$ cat config.mk
export PLATFORM = ihp-sg13g2
export DESIGN_NAME = adc_strobe_pulse_gen
export DESIGN_NICKNAME = d
export VERILOG_FILES = /design/src/rtl/adc_timing_pkg.sv /design/src/rtl/load_down_counter.sv /design/src/rtl/adc_strobe_pulse_gen.sv
export SDC_FILE = /design/constraint.sdc
export NUM_CORES = 1
export LEC_CHECK = 0
export BUFFER_PORTS_ARGS = -buffer_cell sg13g2_buf_1
export CAP_MARGIN = 30
export CORE_UTILIZATION = 61
export DETAILED_ROUTE_END_ITERATION = 12
export GPL_TIMING_DRIVEN = 0
export PLACE_DENSITY = 0.86
export SKIP_LAST_GASP = 1
export SYNTH_ARGS = -nofsm -noshare
export SYNTH_HDL_FRONTEND = slang
export SYNTH_SLANG_ARGS = --single-unit
export TNS_END_PERCENT = 20
$ cat constraint.sdc
create_clock -name CLK -period 3.2 [get_ports CLK]
set_clock_uncertainty 0.2 [all_clocks]
set_input_delay 0 -clock CLK [delete_from_list [all_inputs] [get_ports CLK]]
set_output_delay 0 -clock CLK [all_outputs]
set_load 0.05 [all_outputs]
$ cat src/rtl/adc_timing_pkg.sv
// -----------------------------------------------------------------------------
// adc_timing_pkg
// Shared types and constants for the ADC_Timing pulse/edge path.
//   pulse_state_t      : strobe FSM state encoding
//   CNT_W_DEFAULT      : default counter / miss-count width
//   MISS_SAT_DEFAULT   : saturation value of MISS_CNT at the default width
//   miss_sat()         : saturation value of MISS_CNT for an arbitrary width
// -----------------------------------------------------------------------------
package adc_timing_pkg;

  typedef enum logic [1:0] {
    IDLE    = 2'd0,
    DELAY   = 2'd1,
    HIGH    = 2'd2,
    HOLDOFF = 2'd3
  } pulse_state_t;

  localparam int unsigned CNT_W_DEFAULT = 16;

  // Largest value MISS_CNT may hold before it sticks.
  localparam logic [CNT_W_DEFAULT-1:0] MISS_SAT_DEFAULT = {CNT_W_DEFAULT{1'b1}};

  // Saturation value for a width w (1..32), as a 32-bit quantity.
  function automatic logic [31:0] miss_sat(input int unsigned w);
    logic [31:0] v;
    v = '0;
    for (int i = 0; i < 32; i++) begin
      if (i < w) v[i] = 1'b1;
    end
    return v;
  endfunction

endpackage

$ cat src/rtl/load_down_counter.sv
// -----------------------------------------------------------------------------
// load_down_counter
// Loadable down-counter that stops at zero. Shared by every timed state of the
// strobe FSM: the FSM loads N-1 on entry to a state and leaves when ZERO is set.
// Ports:
//   CLK    : clock, rising edge
//   RST_N  : synchronous active-low reset (count -> 0)
//   LOAD   : load VALUE at the next edge (has priority over counting)
//   VALUE  : value to load
//   ZERO   : count is zero
// -----------------------------------------------------------------------------
module load_down_counter #(
  parameter int unsigned CNT_W = 16
) (
  input  logic             CLK,
  input  logic             RST_N,
  input  logic             LOAD,
  input  logic [CNT_W-1:0] VALUE,
  output logic             ZERO
);

  localparam logic [CNT_W-1:0] ONE = {{(CNT_W-1){1'b0}}, 1'b1};

  logic [CNT_W-1:0] r_count;

  always_ff @(posedge CLK) begin
    if (!RST_N) begin
      r_count <= '0;
    end else if (LOAD) begin
      r_count <= VALUE;
    end else if (r_count != '0) begin
      r_count <= r_count - ONE;
    end
  end

  assign ZERO = (r_count == '0);

endmodule

$ cat src/rtl/adc_strobe_pulse_gen.sv
// -----------------------------------------------------------------------------
// adc_strobe_pulse_gen
// Turns a single-cycle trigger into a delayed, fixed-width CONVST strobe
// followed by a hold-off window. Triggers arriving while busy are counted.
//
// state   | meaning
// --------+-----------------------------------------------------------
// IDLE    | waiting for TRIG with EN=1
// DELAY   | counting DELAY_CYC before the strobe asserts
// HIGH    | strobe asserted for WIDTH_CYC (min 1) cycles
// HOLDOFF | dead time of HOLDOFF_CYC cycles before re-arming
//
// Ports:
//   CLK, RST_N        : clock and synchronous active-low reset
//   EN, TRIG          : trigger enable and trigger pulse
//   DELAY_CYC         : trigger-to-strobe delay in cycles
//   WIDTH_CYC         : strobe width in cycles (0 acts as 1)
//   HOLDOFF_CYC       : dead cycles after the strobe
//   CLR_MISS          : clear MISS_CNT
//   PULSE             : strobe, polarity set by ACTIVE_HIGH, registered
//   BUSY              : FSM not idle, registered
//   DONE              : one cycle as the strobe deasserts
//   MISSED            : one cycle per rejected trigger
//   MISS_CNT          : saturating count of rejected triggers
// -----------------------------------------------------------------------------
module adc_strobe_pulse_gen
  import adc_timing_pkg::*;
#(
  parameter int unsigned CNT_W       = CNT_W_DEFAULT,
  parameter logic        ACTIVE_HIGH = 1'b1
) (
  input  logic             CLK,
  input  logic             RST_N,
  input  logic             EN,
  input  logic             TRIG,
  input  logic [CNT_W-1:0] DELAY_CYC,
  input  logic [CNT_W-1:0] WIDTH_CYC,
  input  logic [CNT_W-1:0] HOLDOFF_CYC,
  input  logic             CLR_MISS,
  output logic             PULSE,
  output logic             BUSY,
  output logic             DONE,
  output logic             MISSED,
  output logic [CNT_W-1:0] MISS_CNT
);

  localparam logic [CNT_W-1:0] ONE      = {{(CNT_W-1){1'b0}}, 1'b1};
  localparam logic [CNT_W-1:0] MISS_SAT = {CNT_W{1'b1}};
  localparam logic             P_ON     = ACTIVE_HIGH;
  localparam logic             P_OFF    = ~ACTIVE_HIGH;

  pulse_state_t     r_state;
  logic [CNT_W-1:0] r_width_m1;
  logic [CNT_W-1:0] r_holdoff;
  logic             r_pulse;
  logic             r_busy;
  logic             r_done;
  logic             r_missed;
  logic [CNT_W-1:0] r_miss_cnt;

  logic             w_zero;
  logic             w_load;
  logic [CNT_W-1:0] w_value;
  logic [CNT_W-1:0] w_width_in_m1;
  logic             w_finishing;
  logic             w_free;
  logic             w_accept;
  logic             w_miss;

  assign w_width_in_m1 = (WIDTH_CYC == '0) ? '0 : (WIDTH_CYC - ONE);

  // The edge that returns the FSM to IDLE is already free for a new trigger,
  // so the next strobe can start exactly D+W+H edges after the previous one
  // (back-to-back strobes when D=0, W<=1, H=0).
  assign w_finishing = ((r_state == HIGH)    && w_zero && (r_holdoff == '0)) ||
                       ((r_state == HOLDOFF) && w_zero);
  assign w_free      = (r_state == IDLE) || w_finishing;
  assign w_accept    = w_free && EN && TRIG;
  assign w_miss      = !w_free && TRIG;

  always_comb begin
    w_load  = 1'b0;
    w_value = '0;
    if (w_accept) begin
      w_load  = 1'b1;
      w_value = (DELAY_CYC == '0) ? w_width_in_m1 : (DELAY_CYC - ONE);
    end else begin
      case (r_state)
        DELAY: begin
          if (w_zero) begin
            w_load  = 1'b1;
            w_value = r_width_m1;
          end
        end
        HIGH: begin
          if (w_zero && (r_holdoff != '0)) begin
            w_load  = 1'b1;
            w_value = r_holdoff - ONE;
          end
        end
        default: ;
      endcase
    end
  end

  load_down_counter #(
    .CNT_W (CNT_W)
  ) u_cnt (
    .CLK   (CLK),
    .RST_N (RST_N),
    .LOAD  (w_load),
    .VALUE (w_value),
    .ZERO  (w_zero)
  );

  always_ff @(posedge CLK) begin
    if (!RST_N) begin
      r_state    <= IDLE;
      r_width_m1 <= '0;
      r_holdoff  <= '0;
      r_pulse    <= P_OFF;
      r_busy     <= 1'b0;
      r_done     <= 1'b0;
      r_missed   <= 1'b0;
    end else begin
      r_missed <= w_miss;
      r_done   <= (r_state == HIGH) && w_zero;
      if (w_accept) begin
        r_width_m1 <= w_width_in_m1;
        r_holdoff  <= HOLDOFF_CYC;
        r_busy     <= 1'b1;
        if (DELAY_CYC == '0) begin
          r_state <= HIGH;
          r_pulse <= P_ON;
        end else begin
          r_state <= DELAY;
          r_pulse <= P_OFF;
        end
      end else begin
        case (r_state)
          IDLE: begin
            r_pulse <= P_OFF;
            r_busy  <= 1'b0;
          end
          DELAY: begin
            if (w_zero) begin
              r_state <= HIGH;
              r_pulse <= P_ON;
            end
          end
          HIGH: begin
            if (w_zero) begin
              r_pulse <= P_OFF;
              if (r_holdoff != '0) begin
                r_state <= HOLDOFF;
              end else begin
                r_state <= IDLE;
                r_busy  <= 1'b0;
              end
            end
          end
          HOLDOFF: begin
            if (w_zero) begin
              r_state <= IDLE;
              r_busy  <= 1'b0;
            end
          end
          default: begin
            r_state <= IDLE;
            r_pulse <= P_OFF;
            r_busy  <= 1'b0;
          end
        endcase
      end
    end
  end

  // A miss coinciding with a clear counts as the first miss after the clear.
  always_ff @(posedge CLK) begin
    if (!RST_N) begin
      r_miss_cnt <= '0;
    end else if (w_miss) begin
      if (CLR_MISS) begin
        r_miss_cnt <= ONE;
      end else if (r_miss_cnt != MISS_SAT) begin
        r_miss_cnt <= r_miss_cnt + ONE;
      end
    end else if (CLR_MISS) begin
      r_miss_cnt <= '0;
    end
  end

  assign PULSE    = r_pulse;
  assign BUSY     = r_busy;
  assign DONE     = r_done;
  assign MISSED   = r_missed;
  assign MISS_CNT = r_miss_cnt;

endmodule
[Word level (Yosys, flattened, before mapping)]
Index checks and enable logic that the tools add are counted.
Storage, ports and cells
  bits in registers: 70
  bits of input ports: 53
  output and inout port bits: 20
  word-level logic and storage cells: 81
Cells by class
  add/sub/neg operators: 5
  equality and inequality tests: 8
  multiplexer cells: 32
  reduce and logical (&&, ||, !) cells: 27
Operators by type and width (number)
  $mux W16: 11
  $logic_not A16 Y1: 4
  $sub A16 B1 Y16 const B: 4
  $pmux W16 S2: 1
  $reduce_bool A16 Y1: 2
  $add A16 B1 Y16 const B: 1
  $ne A16 B16 Y1 const B: 1
  $mux W2: 6
  $ne A3 B3 Y1 const B: 4
  $reduce_bool A4 Y1: 3
  $mux W1: 10
  $reduce_and A4 Y1: 2
  $logic_and A1 B1 Y1: 7
  $pmux W1 S3: 2
  $pmux W2 S3: 1
  $reduce_bool A2 Y1: 3
  $eq A2 B2 Y1 const B: 2
  $reduce_and A3 Y1: 1
  $eq A2 B1 Y1 const B: 1
  $logic_not A2 Y1: 1
  $logic_or A1 B1 Y1: 2
  $pmux W1 S2: 1
  $reduce_and A2 Y1: 1
  $logic_not A1 Y1: 1

[Depth between registers and ports, before layout]
Gate-level depths: netlist of the first run.
  depth in word-level cells: 9
  mapped depth: 11
  depth with buffers taken out: 7

[Hierarchy]
Synthesis of the first run repeated with hierarchy kept, for this count alone.
Unflattened totals
  cell total of the unflattened synthesis: 599
  area, all modules: 9105.7 sq um
By module, submodules not included
  adc_strobe_pulse_gen: instances 1, cells an instance 498, area an instance 7518.3 sq um
  load_down_counter: instances 1, cells an instance 101, area an instance 1587.4 sq um

[Least setup slack after synthesis of the first run]
OpenSTA, ideal clock, no wires.
  path kind: reg2reg
  start: register u_cnt.r_count[0]
  end: register u_cnt.r_count[7]
  arrival: 1400 ps
  data required time: 2879 ps
  setup slack: 1479 ps
  cell stages (with the launch flop): 11
  clock period less this slack: 1721 ps
  cells stage by stage: dfrbpq_1 -> nor4_2 -> nand3_1 -> or3_2 -> buf_4 -> nor2_2 -> a221oi_1 -> buf_4 -> buf_8 -> a221oi_1 -> nor2_1
On the way
  longest elaborated chain between the ends: 9
RTL lines
  start, declared: RTL line load_down_counter.sv:24  | logic [CNT_W-1:0] r_count;
  start signal, assigned: RTL line load_down_counter.sv:32  | r_count <= r_count - ONE;
  branches (longest 9 deep; another with $sub A16 B1 Y16)
Parallel ways; which one is timed is not known. The select of a mux whose other input is x is not followed.
A chain may end at the register's enable or synchronous reset.

[Final worst setup path of the first run]
  start: register u_cnt.r_count[0]
  end: register r_state[1]
On the way
  longest elaborated chain between the ends: 9
RTL lines
  $logic_not A16 Y1 (*): RTL line load_down_counter.sv:36  | assign ZERO = (r_count == '0);
  $logic_and A1 B1 Y1 (2 in a row): RTL line adc_strobe_pulse_gen.sv:75  | assign w_finishing = ((r_state == HIGH) && w_zero && (r_holdoff == '0)) ||
  $logic_or A1 B1 Y1: RTL line adc_strobe_pulse_gen.sv:75
  $logic_or A1 B1 Y1: RTL line adc_strobe_pulse_gen.sv:77  | assign w_free = (r_state == IDLE) || w_finishing;
  $logic_and A1 B1 Y1 (2 in a row): RTL line adc_strobe_pulse_gen.sv:78  | assign w_accept = w_free && EN && TRIG;
  $ne A3 B3 Y1 (no line) / $reduce_bool A4 Y1 (equally long branches)
  $reduce_and A4 Y1 (no line)
  end signal, assigned: RTL line adc_strobe_pulse_gen.sv:118  | r_state <= IDLE;
  end signal, assigned: RTL line adc_strobe_pulse_gen.sv:133  | r_state <= HIGH;
  end signal, assigned: RTL line adc_strobe_pulse_gen.sv:136  | r_state <= DELAY;
  end, declared: RTL line adc_strobe_pulse_gen.sv:52  | pulse_state_t r_state;
Mark *: on every way between the ends. The rest lies on a longest branch, timed or not.

==> impl_metrics.csv, run 1 <==
group,metric,value,unit
outcome,outcome,"complete, but fails checks",
outcome,violations,"fanout limit",
die,die_area,0.02306,mm^2
routing,wirelength,24090,um
die,num_rows,30,
critical_path,path_cells,"nor4_2, nand3_1, o21ai_1, and3_1, buf_4, buf_8, buf_1, buf_8, buf_1, a221oi_1, dlygate4sd3_1",
synth,yosys_warnings,1,
finish,num-fill-cells,394,
die,ios,73,
synth,synth_comb_area_leader,"simple AND/OR/NAND/NOR gates",
clock_tree,clock_tree.root_cell,"buf_4",
synth,synth-xor-area-share,0.08365,
synth,synthMuxAreaShare,0.004357,
pwr,p_total,3.197,mW
clock_tree,cts.sinks,70,
clock_tree,clockBufferDepth,2,
finish,area_growth,38.07,%
flow_run,cap_violations,0,
critical_path,crit_type,"flop to flop",
routing,drt_first_iter_violations,599,
clock_tree,htree_levels,4,
critical_path,startpoint_type,"flop",
global_route,metal2_usage,0.3830,
synth,synth_compound_area_frac,0.1487,
global_route,antenna_found_initial,0,
finish,fin_nets,889,
placed_design,dpl.hpwl,15000,um
pwr,netSwitchingPower,0.9584,mW
pwr,ir_worst_vdd,8.371,mV
critical_path,r2r_setup_slack,0.20,ns
global_route,gr-usage-metal4,0.02710,
routing,routedWlPerCell,28.54,um
clock_tree,clkTransAtPathRegs,0.04,ns
timing,tightest_slew,0.4280,ns
timing,hold_viol_final,0,
synth,synth-simple-area-share,0.2858,
die,core,0.01317,mm^2
pwr,pwr-share-seq,0.450,
synth,netlist-cell-type-count,33,
timing,finalCritPeriodShare,0.9376,
timing,tns,0,ns
synth,synthCells,559,
placed_design,gp_congestion,0.5453,
synth,yosys-top-cells-count,"dfrbpq_1, nand2_1, a21oi_1, nor2_1, o21ai_1",
clock_tree,cts_tree,"built",
synth,seq_area_frac_synth,0.4117,
placed_design,place_area,0.009520,mm^2
synth,yosys.area.top_type_share,0.4117,
global_route,grt_use_metal3,0.1845,
pwr,p_int,2.239,mW
critical_path,end_kind,"flop",
finish,fin_util,0.8731,
synth,yosysTopAreaCell,"dfrbpq_1",
global_route,busiest_layer,"Metal2",
timing,drv_slew,0,
synth,synth.most_common_cell,"dfrbpq_1",
pwr,leakage,212.9,nW
pwr,power_density,278.0,mW/mm^2
global_route,grt_usage,0.1415,
timing,drv_fanout,1,
clock_tree,clk_latency,0.33,ns
timing,rsz0062_at_grt,"no",
routing,drt_pass1_iterations,5,
placed_design,dpl.cell_count,723,
timing,slew_headroom,0.8293,
timing,setup_viol,0,
critical_path,worst_path_largest_cell_delay,0.40,ns
finish,antenna_cells,0,
die,start_util,0.6324,
timing,max_freq,0.3333,GHz
synth,ys_seq_elements,70,
synth,synth_area,0.008330,mm^2
critical_path,cp_top_family,"buffers and inverters",
die,die_x,151.9,um
finish,finalNonFillerCells,844,
global_route,grt_overflow_total,0,
placed_design,io_buffer_count,71,
pwr,switching_share,0.2998,
synth,synthTopCellsByArea,"dfrbpq_1, a21oi_1, nand2_1",
global_route,grt_pass1_vias,5255,
worst_hold_path,hp-class,"input port to flop",
critical_path,cp.buffers_inverters,6,
synth,ys.flop_type,"dfrbpq_1",
routing,vias,5609,
critical_path,crit_slowest_cell,"dlygate4sd3_1",
global_route,grt_max_degree,17,
synth,postSynthAreaPerCell,14.90,um^2
critical_path,worst_ep_arrival_time,3.01,ns
critical_path,critPathMaxFanout,8,
die,nWellTaps,0,
routing,antenna_left,0,
routing,via_per_inst,6.646,
critical_path,worstPathRequired,3.21,ns
pwr,clkPwrFrac,0.204,
routing,drc_errors,0,
finish,drive_gt1_frac,0.05569,
finish,final_cell_area,0.01150,mm^2
global_route,grt_pass1_wl,37300,um
clock_tree,cts_inserted_buffers,17,
die,die_h,151.9,um
timing,fin_crit,3.000,ns
pwr,combPwrFrac,0.346,
-- stage by stage --
step | worst slack, ns | hold slack, ns
final | 0.1997 | 0.02735
after floorplan | 1.479 | -0.09424
after detailed placement | 0.6220 | -0.02723
after global routing | 0.1138 | 0.01789
after global placement | 1.188 | -0.03348
after CTS | 0.2879 | 0.002340
-- power groups by stage --
stage	Clock, mW	Sequential [mW]	Combinational, mW
after global routing	0.690	1.45	1.18
after CTS	0.647	1.43	1.04
after floorplan	0	1.45	0.667
after detailed placement	0	1.45	0.941
after global placement	0	1.44	0.883
final	0.651	1.44	1.11
-- cell type report --
class	instances	area, um^2	area share
inverters	8	43.55	0.003786
clock buffers	17	391.9	0.03407
repair buffers	189	2224	0.1934
clock inverters	10	54.43	0.004733
plain buffers	40	497.1	0.04322
tie cells	70	508.0	0.04417
flip-flops and latches	70	3429	0.2982
multi-input cells	440	4353	0.3785
-- cell families after synthesis --
| logic type | count (synthesis) |
|---|---|
| AO/OA/AOI/OAI | 125 |
| flip-flops | 70 |
| buffers and inverters | 48 |
| multiplexers | 2 |
| AND/OR/NAND/NOR | 265 |
| XOR/XNOR | 48 |
| other | 1 |
-- repair_timing --
item | CTS | global route
gates resized for setup | 0 | 0
setup buffers | 0 | 0
hold buffers | 94 | 0
hold endpoints to repair | 64 | 0
-- worst register-to-register path, stage delays in order, from the launching register on --
cell           delay (ns)
dfrbpq_1             0.24
nor4_2               0.28
nand3_1              0.29
o21ai_1              0.39
and3_1               0.21
buf_4                0.11
buf_8                0.07
buf_1                0.24
buf_8                0.15
buf_1                0.20
a221oi_1             0.12
dlygate4sd3_1        0.40
-- metal layers --
layer	wire length (um)	part of all wire	vias up
Metal5	117	0.0049	-
Metal4	3593	0.15	17
Metal3	9067	0.38	514
Metal2	11310	0.47	2587
Metal1	-	-	2491
-- sequential cells by signal (all words and copies together), names as in the netlist --
signal and count:
r_state 2, r_width_m1 16, PULSE 1, r_holdoff 16
BUSY 1, DONE 1, u_cnt.r_count 16, MISS_CNT 16
MISSED 1
-- layout by cell type, fill, tap and decap left out, types with 2 or more instances in the layout --
| cell | instances |
|---|---|
| tiehi | 70 |
| buf_4 | 8 |
| nor3_1 | 25 |
| or2_1 | 10 |
| nand2b_1 | 22 |
| and3_1 | 8 |
| dlygate4sd3_1 | 94 |
| nand4_1 | 9 |
| and4_1 | 6 |
| inv_1 | 18 |
| a22oi_1 | 19 |
| a221oi_1 | 10 |
| nor4_1 | 9 |
| xor2_1 | 29 |
| buf_1 | 114 |
| buf_8 | 25 |
| nand2_1 | 63 |
| nor2b_1 | 16 |
| buf_2 | 5 |
| or4_1 | 5 |
| o21ai_1 | 31 |
| dfrbpq_1 | 70 |
| nand3_1 | 16 |
| nor2_1 | 54 |
| xnor2_1 | 19 |
| and2_1 | 14 |
| a21o_1 | 3 |
| a21oi_1 | 61 |
| mux2_1 | 2 |
| nor3_2 | 3 |
| nor4_2 | 3 |
-- path summary, 6_finish.rpt --
kind,cells past startpoint,end,from
min reg2reg,2,MISS_CNT[12]$_SDFFE_PN0P_,MISS_CNT[12]$_SDFFE_PN0P_
max,11,r_state[1]$_SDFFE_PN0P_,u_cnt.r_count[0]$_SDFFE_PN0P_
min,4,r_holdoff[5]$_SDFFE_PN0P_,HOLDOFF_CYC[5]
max reg2reg,11,r_state[1]$_SDFFE_PN0P_,u_cnt.r_count[0]$_SDFFE_PN0P_
Power figures use the tool's default switching activity.
==> inputs of run 2 (changes only) <==
- CORE_UTILIZATION: 61 -> 58
- PLACE_DENSITY: 0.86 -> 0.82
- clock period: 3.2 -> 2.9 ns (I/O delays scaled with it)
==> run 2 against run 1 <==
  * The run still ends with fanout limit unresolved
  * Wire length is 4.2% lower
  * Combinational power rose by 14%
  * Die area rose by 4.0%
  * Cell count increased by 1.3%
  * First-iteration DRC count is 5.2% higher
==> impl_metrics.csv, run 2 (synthesis results as in run 1) <==
group,metric,value,unit
outcome,outcome,"complete, but fails checks",
outcome,violations,"fanout limit",
critical_path,timing.rr.start,"r_holdoff[4]$_SDFFE_PN0P_",
finish,final_cell_mix,"buf_1, dlygate4sd3_1, dfrbpq_1, tiehi, nand2_1",
pwr,netSwitchingPower,1.064,mW
pwr,p_total,3.559,mW
clock_tree,cts_tree,"built",
die,die_area,0.02398,mm^2
timing,fin_crit,2.838,ns
worst_hold_path,min_to,"r_holdoff[14]$_SDFFE_PN0P_",
routing,vias,5410,
finish,fin_nets,900,
global_route,metal2_usage,0.3604,
global_route,busiest_layer,"Metal2",
timing,slew_headroom,0.8531,
critical_path,worstPathRequired,2.92,ns
timing,hold_viol_final,0,
timing,setup_viol,0,
pwr,power_density,304.8,mW/mm^2
clock_tree,cts_inserted_buffers,17,
global_route,grt_max_degree,17,
pwr,combPwrFrac,0.353,
clock_tree,clk_latency,0.34,ns
critical_path,path_cells,"nor4_1, and4_1, a21o_1, buf_2, buf_8, buf_1, nand2_1, and2_1, nor2_1, dlygate4sd3_1, nor3_1, dlygate4sd3_1",
timing,max_freq,0.3524,GHz
clock_tree,clock_tree.root_cell,"buf_4",
timing,holdWs,0.01036,ns
critical_path,critPathMaxFanout,8,
placed_design,dpl.hpwl,14990,um
critical_path,worst-r2r-cell-count,12,
timing,tightest_slew,0.3683,ns
pwr,ir_worst_vdd,4.296,mV
pwr,switching_share,0.2990,
worst_hold_path,hp-class,"input port to flop",
critical_path,crit_top_cell,"dlygate4sd3_1",
timing,finalCritPeriodShare,0.9785,
placed_design,gp_congestion,0.4868,
global_route,grt_overflow_total,0,
finish,final_common_cell,"buf_1",
worst_hold_path,holdPathStages,4,
die,nWellTaps,0,
pwr,clkPwrFrac,0.202,
clock_tree,cts.sinks,70,
timing,drv_fanout,1,
clock_tree,clkTransAtPathRegs,0.04,ns
critical_path,crit_slowest_cell,"dlygate4sd3_1",
routing,antenna_left,0,
die,start_util,0.5948,
routing,drt_first_iter_violations,630,
die,core,0.01401,mm^2
timing,drv_slew,0,
global_route,antenna_found_initial,0,
die,die_x,154.8,um
clock_tree,clockBufferDepth,2,
routing,via_per_inst,6.327,
critical_path,r2r_setup_slack,0.06,ns
critical_path,worst_ep_arrival_time,2.86,ns
global_route,grt_use_metal3,0.1779,
finish,drive_gt1_frac,0.05731,
global_route,grt_pass1_wl,35430,um
global_route,grt_usage,0.1322,
routing,wirelength,23070,um
placed_design,io_buffer_count,71,
routing,drc_errors,0,
pwr,pwr-share-seq,0.445,
finish,area_growth,40.17,%
die,die_h,154.8,um
die,num_rows,31,
finish,antenna_cells,0,
pwr,leakage,245.8,nW
global_route,gr-usage-metal4,0.01410,
routing,drt_pass1_iterations,5,
critical_path,end_kind,"flop",
critical_path,startpoint_type,"flop",
worst_hold_path,min_from,"HOLDOFF_CYC[14]",
pwr,p_int,2.494,mW
critical_path,crit_type,"flop to flop",
critical_path,worst_path_largest_cell_delay,0.39,ns
global_route,grt_pass1_vias,5076,
routing,routedWlPerCell,26.99,um
clock_tree,htree_levels,4,
timing,rsz0062_at_grt,"yes",
critical_path,worstReg2RegEnd,"MISS_CNT[0]$_SDFFE_PN0P_",
timing,finalWorstSetupSlack,0.06237,ns
die,ios,73,
placed_design,dp_slack,0.2864,ns
flow_run,cap_violations,0,
run 2: cell types whose count changed in the layout (fill, tap and decap cells not counted):
| cell | change |
|---|---|
| nor4_1 | -1 |
| nor4_2 | +1 |
| buf_2 | +1 |
| dlygate4sd3_1 | +9 |
| buf_1 | +1 |
run 2: final cells by class:
class / count / area, um^2
Buffer: 40 / 497.1
Clock buffer: 17 / 391.9
Clock inverter: 10 / 54.43
Fill cell: 491 / 2330
Inverter: 8 / 43.55
Multi-Input combinational cell: 440 / 4364
Sequential cell: 70 / 3429
Tie cell: 70 / 508.0
Timing Repair Buffer: 200 / 2388
run 2: how the worst max path moves through the flow:
| stage | startpoint | endpoint | cells after the start | slack, ns |
|---|---|---|---|---|
| 2_1_floorplan | u_cnt.r_count[0]$_SDFFE_PN0P_ | u_cnt.r_count[7]$_SDFFE_PN0P_ | 10 | 1.18 |
| 3_3_place_gp | u_cnt.r_count[0]$_SDFFE_PN0P_ | r_width_m1[2]$_SDFFE_PN0P_ | 9 | 0.87 |
| 3_5_place_dp | u_cnt.r_count[0]$_SDFFE_PN0P_ | r_holdoff[13]$_SDFFE_PN0P_ | 11 | 0.29 |
| 4_1_cts | r_holdoff[0]$_SDFFE_PN0P_ | MISS_CNT[0]$_SDFFE_PN0P_ | 13 | 0.06 |
| 5_1_grt | r_holdoff[4]$_SDFFE_PN0P_ | MISS_CNT[0]$_SDFFE_PN0P_ | 12 | -0.08 |
| 6_report | r_holdoff[4]$_SDFFE_PN0P_ | MISS_CNT[0]$_SDFFE_PN0P_ | 12 | 0.06 |
run 2: critical path: cells and delay by family (launching register included):
kind,cells,cell delay (ns)
buffers and inverters,5,1.20
and+or+nand+nor,6,1.00
DFF,1,0.21
AOI/OAI and AO/OA,1,0.12
run 2: what timing repair did:
item | in CTS | in global routing
endpoints found under the setup margin | 0 | 3
hold buffers | 103 | 0
setup buffers | 0 | 2
hold endpoints to repair | 63 | 0
gates resized for setup | 0 | 1
run 2: routing by layer:
metal,wire length [um],vias to the layer above
Metal1,-,2518
Metal2,11460,2420
Metal3,8645,456
Metal4,2854,16
Metal5,116,-
run 2: power by group through the flow:
| stage | registers, mW | clock network, mW | logic, mW |
|---|---|---|---|
| after floorplan | 1.60 | 0 | 0.736 |
| after global placement | 1.59 | 0 | 0.973 |
| after detailed placement | 1.59 | 0 | 1.04 |
| after CTS | 1.58 | 0.721 | 1.16 |
| after global routing | 1.59 | 0.765 | 1.34 |
| final | 1.58 | 0.719 | 1.26 |
run 2: through the flow:
stage / utilization / cell area (um^2) / TNS (ns) / instances
6_report: 0.8337 / 11680 / 0 / 855
3_5_place_dp: 0.6798 / 9520 / 0 / 723
4_1_cts: 0.8317 / 11650 / 0 / 853
2_1_floorplan: - / 8831 / 0 / 628
5_1_grt: 0.8337 / 11680 / -0.1195 / 855
3_3_place_gp: 0.6673 / 9346 / 0 / 699
==> inputs of run 3 (changes only) <==
- CORE_MARGIN: unset -> 24
- HOLD_SLACK_MARGIN: unset -> 0.05
==> run 3 against run 2 <==
  * The flow still finishes with violations (fanout limit)
  * Clock power fell by 1%
  * Maximum frequency fell by 0.70%
  * Cell count rose by 0.82%
  * Design area rose by 0.81%
  * Critical endpoint unchanged
==> impl_metrics.csv, run 3 (synthesis results as in run 1) <==
group,metric,value,unit
outcome,outcome,"complete, but fails checks",
outcome,violations,"fanout limit",
critical_path,worst_path_largest_cell_delay,0.41,ns
critical_path,crit_type,"flop to flop",
routing,dr_wl_metal3,9126,um
placed_design,io_buffer_count,71,
routing,antenna_left,0,
timing,setup_viol,0,
clock_tree,cts.sinks,70,
flow_run,cap_violations,0,
die,die_area,0.02817,mm^2
timing,rsz0062_at_grt,"yes",
global_route,grt_usage,0.1220,
worst_hold_path,hp-class,"input port to flop",
placed_design,dpl.hpwl,15550,um
clock_tree,htree_levels,4,
finish,area_growth,41.30,%
finish,drive_gt1_frac,0.05691,
critical_path,worstReg2RegEnd,"MISS_CNT[0]$_SDFFE_PN0P_",
routing,via_per_inst,6.532,
finish,final_common_cell,"buf_1",
critical_path,crit_slowest_cell,"dlygate4sd3_1",
critical_path,crit_top_cell,"dlygate4sd3_1",
critical_path,cp_top_family,"buffers and inverters",
worst_hold_path,min_from,"RST_N",
timing,max_freq,0.3500,GHz
critical_path,cp.buffers_inverters,5,
routing,routedWlPerCell,29.67,um
die,die_x,167.8,um
critical_path,path_cells,"nor4_1, and4_1, a21o_1, buf_2, buf_8, buf_1, nand2_1, and2_1, nor2_1, dlygate4sd3_1, nor3_1, dlygate4sd3_1",
timing,finalCritPeriodShare,0.9853,
critical_path,crit_start,"r_holdoff[4]$_SDFFE_PN0P_",
routing,drt_first_iter_violations,576,
pwr,leakage,249.5,nW
routing,drc_errors,0,
timing,fin_crit,2.857,ns
critical_path,timing.rr.start,"r_holdoff[4]$_SDFFE_PN0P_",
routing,vias,5631,
finish,finalNonFillerCells,862,
placed_design,place_area,0.009520,mm^2
routing,drt_pass1_iterations,5,
critical_path,worst_ep_arrival_time,2.87,ns
die,start_util,0.5948,
critical_path,critPathMaxFanout,8,
timing,hold_viol_final,0,
worst_hold_path,min_to,"r_width_m1[1]$_SDFFE_PN0P_",
clock_tree,clkTransAtPathRegs,0.03,ns
global_route,grt_max_degree,17,
timing,drv_slew,0,
pwr,power_density,305.0,mW/mm^2
die,ios,73,
critical_path,startpoint_type,"flop",
clock_tree,clk_latency,0.34,ns
global_route,grt_pass1_vias,5271,
timing,slew_headroom,0.8209,
clock_tree,clockBufferDepth,2,
die,nWellTaps,0,
clock_tree,cts_tree,"built",
global_route,antenna_found_initial,1,
clock_tree,clock_tree.root_cell,"buf_4",
critical_path,worstPathRequired,2.92,ns
critical_path,end_kind,"flop",
finish,final_cell_mix,"buf_1, dlygate4sd3_1, dfrbpq_1, tiehi, nand2_1",
timing,tightest_slew,0.4491,ns
worst_hold_path,holdPathStages,3,
die,core,0.01401,mm^2
placed_design,dpl.cell_count,723,
timing,tns,0,ns
timing,drv_fanout,1,
die,num_rows,31,
routing,metal4_length,4307,um
critical_path,worst-r2r-cell-count,12,
finish,fin_nets,906,
finish,final_cell_area,0.01177,mm^2
routing,wirelength,25570,um
clock_tree,cts_inserted_buffers,17,
pwr,ir_worst_vdd,6.533,mV
die,die_h,167.8,um
global_route,grt_pass1_wl,37980,um
routing,routedLengthmetal2,11920,um
routing,highest_layer,"Metal5",
global_route,grt_overflow_total,0,
placed_design,gp_congestion,0.5243,
critical_path,r2r_setup_slack,0.04,ns
-- run 3: changes by cell type in the layout (fill, tap and decap cells not counted), sizes merged --
cell	change
antennanp	+1
buf	+1
dlygate4sd3	+5
-- run 3: power breakdown --
group | internal, mW | switching [mW]
clock | 0.426 | 0.283
sequential | 1.51 | 0.0710
combinational | 0.576 | 0.722
total | 2.51 | 1.08
-- run 3: repair_timing --
item | in CTS | in global routing
setup buffers | 0 | 3
gates resized for setup | 0 | 1
hold buffers | 108 | 0
endpoints found under the hold margin | 63 | 0
setup endpoints to repair | 0 | 7
-- run 3: layout make-up --
| class | instances | area (um^2) |
|---|---|---|
| multi-input combinational | 440 | 4364 |
| sequential | 70 | 3429 |
| timing repair buffer | 206 | 2477 |
| fill | 454 | 2235 |
| tie | 70 | 508.0 |
| buffer | 40 | 497.1 |
| clock buffer | 17 | 391.9 |
| clock inverter | 10 | 54.43 |
| inverter | 8 | 43.55 |
| antenna | 1 | 5.443 |
-- run 3: metrics by stage --
stage | power (mW) | hold slack, ns | util | setup WS (ns)
2_1_floorplan | 2.333 | -0.09424 | - | 1.179
3_3_place_gp | 2.561 | -0.03418 | 0.6673 | 0.8805
3_5_place_dp | 2.634 | -0.02841 | 0.6798 | 0.2668
4_1_cts | 3.470 | 0.08863 | 0.8375 | 0.08236
5_1_grt | 3.736 | 0.07404 | 0.8404 | -0.06523
6_report | 3.590 | 0.1014 | 0.8404 | 0.04251
-- run 3: metal layers --
layer | GRT usage | up-vias
Metal4 | 0.04581 | 40
Metal5 | 0 | -
Metal1 | - | 2532
Metal2 | 0.3118 | 2568
Metal3 | 0.1541 | 491
-- run 3: worst register-to-register path: stages (launching register included) --
cell and delay (ns):
dfrbpq_1 0.21, nor4_1 0.35, and4_1 0.25, a21o_1 0.11, buf_2 0.12, buf_8 0.10
buf_1 0.21, nand2_1 0.17, and2_1 0.12, nor2_1 0.06, dlygate4sd3_1 0.38, nor3_1 0.05
dlygate4sd3_1 0.41
-- run 3: worst max-delay path by stage --
stage | end | slack, ns | depth (start not counted)
3_3_place_gp | r_width_m1[2]$_SDFFE_PN0P_ | 0.88 | 9
4_1_cts | MISS_CNT[0]$_SDFFE_PN0P_ | 0.08 | 13
3_5_place_dp | r_holdoff[12]$_SDFFE_PN0P_ | 0.27 | 11
6_report | MISS_CNT[0]$_SDFFE_PN0P_ | 0.04 | 12
5_1_grt | u_cnt.r_count[5]$_SDFFE_PN0P_ | -0.07 | 13
2_1_floorplan | u_cnt.r_count[7]$_SDFFE_PN0P_ | 1.18 | 10
